`src/rtl/ser_pkg.sv`:
```
// Shared constants and FSM encoding for the wide word serializer.
// Upstream C-bus words are split into LSB-first beats.
package ser_pkg;

    localparam int WORD_W = 121;
    localparam int BEAT_W = 32;

    function automatic int ceil_div(input int a, input int b);
        return (a + b - 1) / b;
    endfunction

    localparam int NBEATS = ceil_div(WORD_W, BEAT_W);

    typedef enum logic [0:0] {
        IDLE = 1'b0,
        SEND = 1'b1
    } state_t;

endpackage

```
`src/rtl/wide_word_serializer.sv`:
```
// Captures one wide word and replays it as NBEATS narrow beats, LSB first.
// A new word may load on the last-beat handshake so words stream without bubbles.
module wide_word_serializer
    import ser_pkg::*;
#(
    parameter int WORD_W = ser_pkg::WORD_W,
    parameter int BEAT_W = ser_pkg::BEAT_W,
    localparam int NBEATS = ser_pkg::ceil_div(WORD_W, BEAT_W),
    localparam int BIDX_W = (NBEATS > 1) ? $clog2(NBEATS) : 1
) (
    input  logic              clk,
    input  logic              rst_n,
    input  logic              in_valid,
    input  logic [WORD_W-1:0] in_data,
    output logic              in_ready,
    output logic              out_valid,
    output logic [BEAT_W-1:0] out_data,
    output logic [BIDX_W-1:0] out_beat,
    output logic              out_last,
    input  logic              out_ready,
    output logic [15:0]       word_cnt
);

    localparam int PAD_W = NBEATS * BEAT_W;

    state_t              state_q;
    logic [BIDX_W-1:0]   beat_q;
    logic [WORD_W-1:0]   hold_q;
    logic [15:0]         word_cnt_q;
    logic [PAD_W-1:0]    padded;
    logic                accept;
    logic                fire;
    logic                last_fire;

    assign out_valid = (state_q == SEND);
    assign out_beat  = beat_q;
    assign out_last  = out_valid && (beat_q == BIDX_W'(NBEATS - 1));
    assign in_ready  = (state_q == IDLE) || (out_last && out_ready);
    assign word_cnt  = word_cnt_q;

    assign accept    = in_valid && in_ready;
    assign fire      = out_valid && out_ready;
    assign last_fire = fire && out_last;

    // Bits above the word are zero so the top beat is zero-extended.
    always_comb begin
        padded = '0;
        padded[WORD_W-1:0] = hold_q;
    end

    always_comb begin
        out_data = '0;
        if (out_valid) begin
            out_data = padded[beat_q*BEAT_W +: BEAT_W];
        end
    end

    always_ff @(posedge clk) begin
        if (!rst_n) begin
            state_q <= IDLE;
            beat_q  <= '0;
            hold_q  <= '0;
        end else if (accept) begin
            state_q <= SEND;
            beat_q  <= '0;
            hold_q  <= in_data;
        end else if (fire) begin
            if (out_last) begin
                state_q <= IDLE;
                beat_q  <= '0;
            end else begin
                beat_q  <= beat_q + BIDX_W'(1);
            end
        end
    end

    always_ff @(posedge clk) begin
        if (!rst_n) begin
            word_cnt_q <= '0;
        end else if (last_fire && (word_cnt_q != 16'hFFFF)) begin
            word_cnt_q <= word_cnt_q + 16'd1;
        end
    end

endmodule

```
`config.mk`:
```
export PLATFORM = asap7
export DESIGN_NAME = wide_word_serializer
export DESIGN_NICKNAME = d
export VERILOG_FILES = /design/src/rtl/ser_pkg.sv /design/src/rtl/wide_word_serializer.sv
export SDC_FILE = /design/constraint.sdc
export NUM_CORES = 1
export LEC_CHECK = 0
export BUFFER_PORTS_ARGS = -buffer_cell BUFx2_ASAP7_75t_R
export CAP_MARGIN = 15
export CORE_AREA = 1.5 1.5 15.6 15.8
export CORNER = TC
export DETAILED_ROUTE_END_ITERATION = 6
export DIE_AREA = 0 0 17.1 17.3
export PLACE_DENSITY = 0.77
export SETUP_SLACK_MARGIN = 20.0
export SYNTH_ARGS = -nofsm -noshare
export SYNTH_HDL_FRONTEND = slang
export SYNTH_SLANG_ARGS = --single-unit
```
`constraint.sdc`:
```
# times in ps, capacitances in fF
create_clock -name clk -period 280 [get_ports clk]
set_input_delay 0 -clock clk [delete_from_list [all_inputs] [get_ports clk]]
set_output_delay 0 -clock clk [all_outputs]
set_load 0.5 [all_outputs]
```
Yosys cells after proc, flatten, opt, wreduce, memory -nomap -nowiden
Cells that the tools add are included.
{"block": "totals", "regBits": 140, "inputBits": 125, "output_inout_bits": 53, "word_cells": 27}
{"block": "op_classes", "n_addsub": 2, "n_eq_ne": 2, "n_shift": 1, "muxes": 5, "bitwise_logic": 2, "reduce_logical": 11}
{"op": "128-bit by 8-bit indexed part select with 32-bit output", "count": 1}
{"op": "32-bit 2-to-1 mux", "count": 1}
{"op": "16-bit by 1-bit adder with 16-bit output, second input constant", "count": 1}
{"op": "16-bit != test, second input constant", "count": 1}
{"op": "1-bit logical AND", "count": 6}
{"op": "2-bit nonzero test", "count": 2}
{"op": "1-bit 2-to-1 mux", "count": 3}
{"op": "2-bit by 1-bit adder with 2-bit output, second input constant", "count": 1}
{"op": "2-bit == test, second input constant", "count": 1}
{"op": "2-bit 2-to-1 mux", "count": 1}
{"op": "1-bit inverter", "count": 2}
{"op": "2-bit AND reduction", "count": 1}
{"op": "2-bit OR reduction", "count": 1}
{"op": "1-bit logical OR", "count": 1}

Logic depth before layout (Yosys ltp)
Gate-level depths: netlist (run 1).
{"block": "depth", "ltp_word": 7, "ltp_mapped": 7}

Worst setup path before layout (run 1)
No wires, ideal clock.
{"block": "synth_path", "path_kind": "reg2reg", "start": "reg word_cnt_q[9] (netlist: word_cnt[9])", "end": "reg word_cnt_q[6] (netlist: word_cnt[6])", "arrival_ps": 264.5, "path_slack_ps": -4.6, "path_stages_with_launch": 6, "path_cell_list": "DFFHQNx1 > OR5x1 > OR4x2 > NAND3x2 > BUFx6f > AND3x2"}
{"block": "synth_between", "elab_chain_cells": 2}
{"item": "start: declaration", "line_no": "wide_word_serializer.sv:29", "text": "logic [15:0] word_cnt_q;"}
{"item": "start signal: assignment", "line_no": "wide_word_serializer.sv:81", "text": "word_cnt_q <= word_cnt_q + 16'd1;"}
{"item": "16-bit != test", "line_no": "wide_word_serializer.sv:80", "text": "end else if (last_fire && (word_cnt_q != 16'hFFFF)) begin"}
{"item": "1-bit logical AND", "line_no": "wide_word_serializer.sv:80"}
No other way between the ends.
A chain may end at the register's enable or synchronous reset.

Worst setup path after layout (run 1)
{"block": "layout_path", "start": "reg beat_q[0] (netlist: out_beat[0])", "end": "reg hold_q[85]"}
{"block": "layout_between", "elab_chain_cells": 5}
{"item": "start: declaration", "line_no": "wide_word_serializer.sv:27", "text": "logic [BIDX_W-1:0] beat_q;"}
{"item": "start signal: assignment", "line_no": "wide_word_serializer.sv:72", "text": "beat_q <= beat_q + BIDX_W'(1);"}
{"item": "2-bit == test", "line_no": "wide_word_serializer.sv:37", "text": "assign out_last = out_valid && (beat_q == BIDX_W'(NBEATS - 1));"}
{"item": "1-bit logical AND", "line_no": "wide_word_serializer.sv:37"}
{"item": "1-bit logical AND", "line_no": "wide_word_serializer.sv:38", "text": "assign in_ready = (state_q == IDLE) || (out_last && out_ready);"}
{"item": "1-bit logical OR", "line_no": "wide_word_serializer.sv:38"}
{"item": "1-bit logical AND", "line_no": "wide_word_serializer.sv:41", "text": "assign accept = in_valid && in_ready;"}
{"item": "end signal: assignment", "line_no": "wide_word_serializer.sv:66", "text": "hold_q <= in_data;"}
{"item": "end: declaration", "line_no": "wide_word_serializer.sv:28", "text": "logic [WORD_W-1:0] hold_q;"}
No other way between the ends.

==> parameters.txt, run 1 <==
Parameter                              Value

Cells and area
  Number of inserted filler cells in the final layout    ~670
  Final Non-Filler Cells    1559
  Diodes inserted    0
  Share of final-layout standard cells stronger than drive strength 1    72.9%
  Area growth from synthesis to final layout    71.9%
  Final layout net count    1569

Floorplanning
  Floorplan die width    roughly 17 um
  Placeable core region    197 sq um
  Die area    296 sq um
  Initial Util    approximately half
  Vertical extent of the die    17.3 um
  Row Count    52
  Top Ports    178

Synth
  Mean instance size in the synthesized netlist    0.128 sq um
  #FFs+latches synth    140
  Most frequent cells after synthesis    OA211x2, DFFHQNx1, NAND2x1, INVx1
  Top cells by area, synth    DFFHQNx1, OA211x2, NAND2x1, AO21x1, BUFx2
  Cell area after technology mapping    approximately 100 sq um
  Prevailing post-synth register cell    DFFHQNx1
  Most numerous cell in the Yosys netlist    OA211x2
  Share of synthesized flip-flops with an asynchronous set or reset    0%
  Number of warning messages in the yosys log    1
  Largest area contributor in the netlist    DFFHQNx1
  Number of distinct library cells after synthesis    25
  Portion of the post-synthesis area used by sequential elements    42.0%
  Cell count after synthesis    758
  Synthesized Nets    883
  Area share of the largest cell type after synthesis    42.0%

STA
  Highest attainable clock frequency    3.19 GHz
  Setup repair after global routing missed its margin    true
  Final hold vios    7
  Final setup violation count    between 150 and 200
  Worst slew pin tran    121 ps
  Final number of max-transition violations    0
  Final Critical Period    roughly 310 ps
  Worst clock skew on the final layout    4.83 ps
  Post-Route Hold Slack    -16.3 ps
  Worst rel slew slack    62.1%
  Worst-case setup margin in the final layout    -33.0 ps
  Part of the cycle the worst path needs    112%

Clock network
  Insertion delay to the later sink of the worst-skew pair    84 ps
  Clock slew at the register clock pins of the worst setup and hold paths    15 ps
  CTS Buf Count    17
  Count of H-tree levels built during CTS    4
  Clock Tree Buf Depth    2
  CTS Root Cell    BUFx4
  Number of sinks handled by clock tree synthesis    140
  TritonCTS clock tree    done

Route
  Iteration-0 DRC Markers    254
  Routed Wire Length    3.92 mm
  Initial DRT Pass Iterations    4
  Number of vias per cell    7.20
  Overall via count from detail_route    11200
  DRC errors left    0
  Number of routed nets with antenna violations    0
  Detailed-route wire length per cell    2.51 um

Placement
  GP Congestion    0.550
  Placed Instances    997
  Placed wire-length estimate after detailed placement    ~1.7 mm
  Count of port buffers added during placement    177

Setup path
  Data required time at the worst endpoint    351 ps
  Setup slack of the worst register-to-register path    -33 ps
  Largest fanout of any net on the critical path    7
  Reg2reg start    out_beat[0]
  Worst reg2reg path endpoint    hold_q[85]
  Category of the worst setup path capture point    flip-flop
  Worst reg2reg path depth    9
  Type of the worst setup path    reg2reg
  Data arrival time of the critical path    ~380 ps
  Type of element launching the critical path    flip-flop

Worst hold path
  Worst hold path depth    4
  Worst hold-check path type    in2reg
  Worst min-delay path endpoint    hold_q[35]
  Hold wc startpoint    in_data[35]

Power
  Static Leak    169 nW
  Post-route total power    approximately 1.8 mW
  VDD IR max    6.48 mV
  Power density over the cells    10900 nW/um^2

GRT
  Total congestion overflow    0
  Pin count of the biggest net entering global routing    66
  Via count of the first global-routing pass    8394
  Global-route wire length before repair    4.48 mm
  Aggregate global-route resource usage    11.7%

Outcome
  Result of the run    finished with violations
  Violated checks    hold timing, setup timing

Job
  Max-cap viol count    0
## critical path: stages, from the launching register on
cell,delay [ps]
DFFHQNx3,83
BUFx6f,31
BUFx6f,19
NOR2x1,8
AO21x2,33
NAND2x2,20
BUFx6f,29
BUFx16f,27
NAND2x1,14
OA211x2,29
## metrics by stage
step / cell area [sq um] / util [%] / setup WS, ps / TNS, ps
floorplan: 97.3 / - / -4.38 / -24.9
global placement: 111 / 56.3 / 4.04 / 0
detailed placement: 111 / 56.3 / 2.28 / 0
CTS: 141 / 71.7 / -23.9 / -687
global route: 167 / 84.8 / -39.6 / -4548
finish: 167 / 84.8 / -33.0 / -3836
## metal layers
layer | wire [um] | vias up | share of wire, % | track usage [%]
M2 | 1200 | 5866 | 31 | 28.0
M4 | 490 | 194 | 13 | 3.06
M1 | - | 4018 | - | -
M5 | 213 | 0 | 5.4 | 3.72
M3 | 2020 | 1154 | 51 | 22.3
M6 | 0 | 0 | 0 | 0
M7 | 0 | - | 0 | 0
## flip-flops by register name, indices dropped and copies added, names as in the netlist
signal	count
out_beat	2
out_valid	1
word_cnt	16
hold_q	121
## where the power goes
part           leakage, nW  switching [mW]  internal (mW)  total [mW]
Sequential            31.7          0.0314          0.643       0.675
Combinational          128           0.174          0.271       0.445
Clock                 9.44           0.254          0.454       0.708
Total                  169           0.459           1.37        1.83
## cell type report
type / count / area, sq um / area share (%)
multi-input cells: 458 / 50.3 / 30.1
inverters: 88 / 3.85 / 2.30
repair buffers: 739 / 62.7 / 37.5
flip-flops and latches: 140 / 40.9 / 24.5
clock buffers: 27 / 5.99 / 3.59
clock inverters: 3 / 0.306 / 0.183
well taps: 104 / 3.03 / 1.82
## cell families after synthesis
family | synth area share, %
XOR/XNOR | 0.495
AND/OR/NAND/NOR | 14.5
AO/OA/AOI/OAI | 33.3
flip-flops | 42.0
buffers and inverters | 9.67
## how the worst max path moves through the flow
| stage | startpoint | end | slack [ps] | cells past startpoint |
|---|---|---|---|---|
| after floorplan | word_cnt[9] | word_cnt[6] | -4 | 5 |
| after global placement | word_cnt[0] | word_cnt[7] | 4 | 6 |
| after detailed placement | word_cnt[0] | word_cnt[7] | 2 | 6 |
| after CTS | out_beat[0] | out_data[13] | -24 | 6 |
| after global routing | out_beat[0] | hold_q[66] | -40 | 9 |
| final | out_beat[0] | hold_q[85] | -33 | 9 |
## what timing repair did
action | 4_1_cts | 5_1_grt
endpoints found under the hold margin | 127 | 126
hold buffers | 214 | 261
cloned | 19 | 16
setup buffers | 15 | 7
gates resized for setup | 89 | 89
setup endpoints to repair | 89 | 170
pin swaps | 36 | 48
## placed cells by master (no fill, tap or decap), drive strengths merged, types with 8 or more instances in the layout
| master | Yosys | layout |
|---|---|---|
| OA211 | 185 | 185 |
| AND3 | 11 | 11 |
| BUF | 73 | 766 |
| NAND2 | 117 | 117 |
| OAI21 | 8 | 8 |
| AO21 | 69 | 69 |
| INV | 88 | 91 |
| OA21 | 34 | 34 |
| DFFHQN | 140 | 140 |
| OR3 | 8 | 8 |
Power figures use the tool's default switching activity.
==> inputs of run 2 (changes only) <==
--- a/config.mk
+++ b/config.mk
@@ -7,11 +7,12 @@
 export LEC_CHECK = 0
 export BUFFER_PORTS_ARGS = -buffer_cell BUFx2_ASAP7_75t_R
 export CAP_MARGIN = 15
-export CORE_AREA = 1.5 1.5 15.6 15.8
+export CORE_AREA = 1.5 1.5 16.3 16.5
 export CORNER = TC
 export DETAILED_ROUTE_END_ITERATION = 6
-export DIE_AREA = 0 0 17.1 17.3
-export PLACE_DENSITY = 0.77
+export DIE_AREA = 0 0 17.8 18
+export PLACE_DENSITY = 0.71
+export REMOVE_ABC_BUFFERS = 1
 export SETUP_SLACK_MARGIN = 20.0
 export SYNTH_ARGS = -nofsm -noshare
 export SYNTH_HDL_FRONTEND = slang
==> run 2 against run 1 <==
Effect of this change:
- the flow still finishes with violations (hold timing, setup timing)
- core utilization fell by 7.0 points
- worst setup slack improved by 3.6 ps
- sequential share of layout area fell by 0.46 points
- first-iteration DRC count rose by 3.9%
- maximum frequency rose by 1.2%
- sequential power barely moved
- critical path type is now reg2out
==> parameters.txt, run 2 (synthesis results as in run 1) <==
Parameter                              Value

STA
  Setup repair after global routing missed its margin    true
  Worst rel slew slack    61.0% (-1.1 points)
  Highest attainable clock frequency    3.23 GHz (+1.2%)
  Final hold vios    6 (-1)
  Final setup violation count    153 (-4.4%)
  Final Critical Period    309 ps (-3.64 ps)
  Final number of max-transition violations    0 (unchanged)
  Part of the cycle the worst path needs    110% (-1.3 points)
  Worst-case setup margin in the final layout    -29.4 ps (+3.64 ps)
  Worst slew pin tran    125 ps (+3.64 ps)
  Worst clock skew on the final layout    5.02 ps (+0.182 ps)
  Post-Route Hold Slack    -15.3 ps (+1.00 ps)
  Setup TNS    -1894 ps (+1942 ps)

Cells and area
  Total non-filler cell area in the finished layout    170 sq um (+1.9%)
  Number of inserted filler cells in the final layout    859 (+29%)
  Share of final-layout standard cells stronger than drive strength 1    73.3% (+0.40 points)
  Max reg flops    121 (unchanged)
  Sequential cell area    40.9 sq um (unchanged)
  Most frequent standard cell in the layout excluding fill and tap cells    BUFx2
  Largest register by flop count    hold_q
  Leading cell types in the layout, fill and taps excluded    BUFx2, OA211x2, DFFHQNx1, INVx1, AO21x1
  Area growth from synthesis to final layout    75.2%
  Final layout net count    1587 (+1.1%)
  Multi-input logic area    50.3 sq um (-0.14%)
  Diodes inserted    0 (unchanged)

Setup path
  Category of the worst setup path capture point    output port
  Type of element launching the critical path    flip-flop
  Reg2reg start    out_beat[0]
  Crit path max-delay cell type    DFFHQNx3
  Type of the worst setup path    reg2out
  Worst reg2reg path endpoint    hold_q[23]
  Setup slack of the worst register-to-register path    -22 ps (+11 ps)
  Slowest stage delay, CP    75 ps (-8 ps)
  Worst reg2reg path depth    10 (+1)
  Largest fanout of any net on the critical path    5 (-2)
  Data arrival time of the critical path    309 ps (-74 ps)
  Data required time at the worst endpoint    280 ps (-71 ps)
  Cell breakdown of the critical path    BUFx6f -> BUFx6f -> BUFx6f -> NAND2x1 -> OA211x2 -> OA21x2 -> BUFx2
  Critical Path Most Common Cell    BUFx6f

Outcome
  Violated checks    hold timing, setup timing
  Result of the run    finished with violations

Floorplanning
  Die area    320 sq um (+8.3%)
  Top Ports    178 (unchanged)
  Initial Util    44.4% (-4.9 points)
  Placeable core region    219 sq um (+11%)
  Row Count    55 (+5.8%)
  Floorplan die width    17.8 um (+4.1%)
  Vertical extent of the die    18 um (+4.0%)

Route
  Routed Wire Length    3.82 mm (-2.6%)
  DRC errors left    0 (unchanged)
  Overall via count from detail_route    11100 (-1.3%)
  DR WL M4    518 um (+5.7%)
  M3 wire length    1.97 mm (-2.4%)
  M2 WL    1.16 mm (-2.9%)
  Number of vias per cell    7.00 (-2.8%)
  Initial DRT Pass Iterations    4 (unchanged)
  Iteration-0 DRC Markers    264 (+3.9%)
  Detailed-route wire length per cell    2.41 um (-4.1%)
  Number of routed nets with antenna violations    0 (unchanged)

Power
  Power density over the cells    10900 nW/um^2 (-0.46%)
  Post-route total power    1.85 mW (+1.5%)
  VDD IR max    5.32 mV (-18%)
  Static Leak    174 nW (+2.9%)

Clock network
  Number of sinks handled by clock tree synthesis    140 (unchanged)
  Insertion delay to the later sink of the worst-skew pair    84 ps (about the same)
  Clock Tree Buf Depth    2 (unchanged)
  TritonCTS clock tree    done
  Clock slew at the register clock pins of the worst setup and hold paths    15 ps (about the same)
  CTS Root Cell    BUFx4
  CTS Buf Count    17 (unchanged)
  Count of H-tree levels built during CTS    4 (unchanged)

GRT
  Global-route wire length before repair    4.16 mm (-7.2%)
  Total congestion overflow    0 (unchanged)
  Pin count of the biggest net entering global routing    122 (+85%)
  Via count of the first global-routing pass    8285 (-1.3%)
  Aggregate global-route resource usage    9.91% (-1.8 points)

Placement
  Count of port buffers added during placement    177 (unchanged)
  Placed inst area    111 sq um (+0.13%)
  Dpl ws    3.56 ps (+1.28 ps)
  GP Congestion    0.530 (-3.7%)
  Placed wire-length estimate after detailed placement    1.50 mm (-9.3%)

Worst hold path
  Worst hold path depth    4 (unchanged)
  Hold wc startpoint    in_data[89]
  Worst min-delay path endpoint    hold_q[89]
  Worst hold-check path type    in2reg

Job
  Max-cap viol count    0 (unchanged)
run 2: changes by cell type in the layout (fill, tap and decap cells not counted), sizes merged:
| cell | previous run | this run |
|---|---|---|
| BUF | 766 | 784 |
run 2: routing by layer:
metal,GRT usage [%],vias to the layer above,share of wire [%]
M3,18.9,1008,52
M5,2.70,2,4.3
M6,0,0,0
M7,0,-,0
M4,3.89,167,14
M2,22.9,5853,30
M1,-,4054,-
run 2: cell type report:
cell class	count	area share (%)
repair buffers	757	38.5
flip-flops and latches	140	24.0
clock inverters	3	0.163
well taps	110	1.88
inverters	88	2.27
multi-input cells	458	29.5
clock buffers	27	3.65
run 2: through the flow:
stage	hold slack [ps]	cells	utilization, %
after floorplan	0.461	685	-
after global placement	35.7	1002	50.8
after detailed placement	35.8	1002	50.8
after CTS	-51.7	1270	63.0
after global routing	-19.6	1583	77.8
final	-15.3	1583	77.8
run 2: critical path: cells and delay by family (launching register included):
kind,cells,cell delay (ps)
flops,1,75
compound gates,2,53
simple gates,1,11
buf+inv,4,84
run 2: repair_timing:
item / 4_1_cts / 5_1_grt
hold endpoints to repair: 126 / 126
gates resized for setup: 52 / 132
setup endpoints to repair: 46 / 173
pin swaps: 51 / 47
gates cloned: 10 / 29
hold buffers: 212 / 265
setup buffers: 16 / 19
run 2: how the worst max path moves through the flow:
stage                            start      endpoint  cells after the start
after global placement    word_cnt[11]  word_cnt[14]                      5
after floorplan            out_beat[0]   out_beat[0]                      4
after CTS                  out_beat[0]   out_data[7]                      6
final                      out_beat[0]   out_data[8]                      7
after global routing       out_beat[0]   out_data[8]                      7
after detailed placement  word_cnt[11]  word_cnt[14]                      5
run 2: power breakdown:
part           total [mW]  switching (mW)  leakage (nW)  internal (mW)
logic               0.458           0.174           133          0.284
registers           0.674          0.0303          31.7          0.644
clock network       0.723           0.248          9.83          0.475
==> inputs of run 3 (changes only) <==
--- a/config.mk
+++ b/config.mk
@@ -12,7 +12,6 @@
 export DETAILED_ROUTE_END_ITERATION = 6
 export DIE_AREA = 0 0 17.8 18
 export PLACE_DENSITY = 0.71
-export REMOVE_ABC_BUFFERS = 1
 export SETUP_SLACK_MARGIN = 20.0
 export SYNTH_ARGS = -nofsm -noshare
 export SYNTH_HDL_FRONTEND = slang
==> run 3 against run 2 <==
Effect of this change:
- the flow still finishes with violations (hold timing, setup timing)
- global-route usage is 0.40 points higher
- die area stayed put
- clock-buffer cell count is 2 lower
- worst hold slack worse by 0.52 ps
- core utilization is 4.1 points lower
- clock skew is 0.61 ps lower
- maximum frequency is 1.2% higher
- critical path depth is 2 lower
- sequential share of layout area is 1.3 points higher
- register-to-register slack better by 11 ps
- sequential power is 0.9% lower
- critical path type unchanged
- critical endpoint is now out_data[19]
- largest power group unchanged
==> parameters.txt, run 3 (synthesis results as in run 1) <==
Parameter                              Value

Outcome
  Result of the run    finished with violations
  Violated checks    hold timing, setup timing

GRT
  Pin count of the biggest net entering global routing    59 (-52%)
  Global-route wire length before repair    4.27 mm (+2.8%)
  Via count of the first global-routing pass    8235 (-0.60%)
  Total congestion overflow    0 (unchanged)
  Aggregate global-route resource usage    10.3% (+0.40 points)

Setup path
  Cell breakdown of the critical path    INVx1 -> BUFx10 -> OA211x2 -> OA21x2 -> BUFx2
  Reg2reg start    out_beat[0]
  Source of the critical timing path    out_beat[1]
  Dominant delay contributor by cell family on the critical path    compound AO/OA/AOI/OAI gates
  Type of the worst setup path    reg2out
  Slowest stage delay, CP    61 ps (-13 ps)
  Setup slack of the worst register-to-register path    -10 ps (+11 ps)
  Data required time at the worst endpoint    280 ps (about the same)
  Critical path buffer and inverter count    3 (-1)
  Category of the worst setup path capture point    output port
  Type of element launching the critical path    flip-flop
  Crit path max-delay cell type    DFFHQNx1
  Data arrival time of the critical path    306 ps (-4 ps)
  Largest fanout of any net on the critical path    34 (+29)

Floorplanning
  Placeable core region    219 sq um (unchanged)
  Row Count    55 (unchanged)
  Vertical extent of the die    18 um (unchanged)
  Top Ports    178 (unchanged)
  Die area    320 sq um (unchanged)
  Floorplan die width    17.8 um (unchanged)
  Initial Util    44.4% (unchanged)

Cells and area
  Total non-filler cell area in the finished layout    161 sq um (-5.2%)
  Max reg flops    121 (unchanged)
  Largest register by flop count    hold_q
  Leading cell types in the layout, fill and taps excluded    BUFx2, OA211x2, DFFHQNx1, NAND2x1, INVx1
  Share of final-layout standard cells stronger than drive strength 1    69.7% (-3.5 points)
  Final core occ    73.7% (-4.1 points)
  Most frequent standard cell in the layout excluding fill and tap cells    BUFx2
  Diodes inserted    0 (unchanged)
  Number of inserted filler cells in the final layout    892 (+3.8%)
  Final layout net count    1554 (-2.1%)
  Area growth from synthesis to final layout    66.0%

Clock network
  Number of sinks handled by clock tree synthesis    140 (unchanged)
  Clock slew at the register clock pins of the worst setup and hold paths    16 ps (about the same)
  CTS Root Cell    BUFx4
  TritonCTS clock tree    done
  CTS Buf Count    17 (unchanged)
  Insertion delay to the later sink of the worst-skew pair    84 ps (about the same)
  Clock Tree Buf Depth    2 (unchanged)
  Count of H-tree levels built during CTS    4 (unchanged)

Placement
  GP Congestion    0.545 (+2.9%)
  Count of port buffers added during placement    177 (unchanged)
  Placed inst area    112 sq um (+0.37%)
  Placed wire-length estimate after detailed placement    1.72 mm (+14%)

STA
  Worst-case setup margin in the final layout    -25.6 ps (+3.74 ps)
  Setup TNS    -1167 ps (+727 ps)
  Worst clock skew on the final layout    4.41 ps (-0.609 ps)
  Final Critical Period    306 ps (-3.74 ps)
  Worst rel slew slack    69.9% (+8.9 points)
  Final hold vios    9 (+3)
  Highest attainable clock frequency    3.27 GHz (+1.2%)
  Final setup violation count    97 (-37%)
  Post-Route Hold Slack    -15.8 ps (-0.521 ps)
  Setup repair after global routing missed its margin    true
  Final number of max-transition violations    0 (unchanged)
  Part of the cycle the worst path needs    109% (-1.3 points)
  Worst slew pin tran    96.3 ps (-28.5 ps)

Power
  Power density over the cells    10900 nW/um^2 (+0.45%)
  VDD IR max    6.35 mV (+19%)
  Static Leak    160 nW (-8.1%)
  Post-route total power    1.76 mW (-4.8%)

Worst hold path
  Hold wc startpoint    in_data[116]
  Worst hold-check path type    in2reg

Route
  Initial DRT Pass Iterations    4 (unchanged)
  DRC errors left    0 (unchanged)
  Number of routed nets with antenna violations    0 (unchanged)
  Iteration-0 DRC Markers    193 (-27%)
  Detailed-route wire length per cell    2.22 um (-8.0%)
  Number of vias per cell    6.86 (-2.1%)
  Overall via count from detail_route    10600 (-4.0%)
  Routed Wire Length    3.44 mm (-9.8%)

Job
  Max-cap viol count    0 (unchanged)
## run 3: cell types whose count changed in the layout (fill, tap and decap cells not counted), sizes merged
cell,before,now
INV,91,92
CKINVDC,0,2
BUF,784,748
NAND2,117,118
## run 3: metal layers
metal | part of all wire [%] | GRT usage, % | wire length [um]
M7 | 0 | 0 | 0
M6 | 0 | 0 | 0
M5 | 4.7 | 3.23 | 162
M4 | 10 | 3.32 | 343
M3 | 50 | 19.7 | 1730
M2 | 35 | 24.1 | 1200
## run 3: stage by stage
stage / std cells / setup WS, ps
6_report: 1551 / -25.6
4_1_cts: 1275 / -22.1
2_1_floorplan: 758 / -4.38
5_1_grt: 1551 / -35.4
3_3_place_gp: 1008 / 2.70
3_5_place_dp: 1008 / 1.70
## run 3: worst paths after layout
path | end | cells after the start
setup reg to reg | hold_q[0] | 8
setup / recovery | out_data[19] | 5
hold / removal | hold_q[116] | 4
hold reg to reg | word_cnt[15] | 2
## run 3: repair_timing
action | 4_1_cts | 5_1_grt
gates resized for setup | 61 | 36
hold buffers | 214 | 259
setup buffers | 11 | 11
endpoints found under the setup margin | 47 | 173
endpoints found under the hold margin | 131 | 131
pin swaps | 18 | 24
gates cloned | 11 | 6
## run 3: layout make-up
cell class | count | area (sq um) | area share [%]
repair buffers | 723 | 58.8 | 36.4
clock inverters | 6 | 1.04 | 0.641
clock buffers | 25 | 5.61 | 3.48
inverters | 88 | 3.86 | 2.39
flip-flops and latches | 140 | 40.9 | 25.3
well taps | 110 | 3.21 | 1.99
multi-input cells | 459 | 48.0 | 29.8
## run 3: tightest hold or removal path, stage by stage
cell	delay, ps
BUFx2	15
BUFx2	17
BUFx2	18
OA211x2	30
## run 3: where the power goes
| part | switching, mW | internal, mW | leakage, nW | total [mW] |
|---|---|---|---|---|
| Combinational | 0.155 | 0.247 | 119 | 0.401 |
| Sequential | 0.0245 | 0.643 | 31.7 | 0.668 |
| Clock | 0.261 | 0.435 | 9.31 | 0.696 |
| Total | 0.440 | 1.32 | 160 | 1.76 |
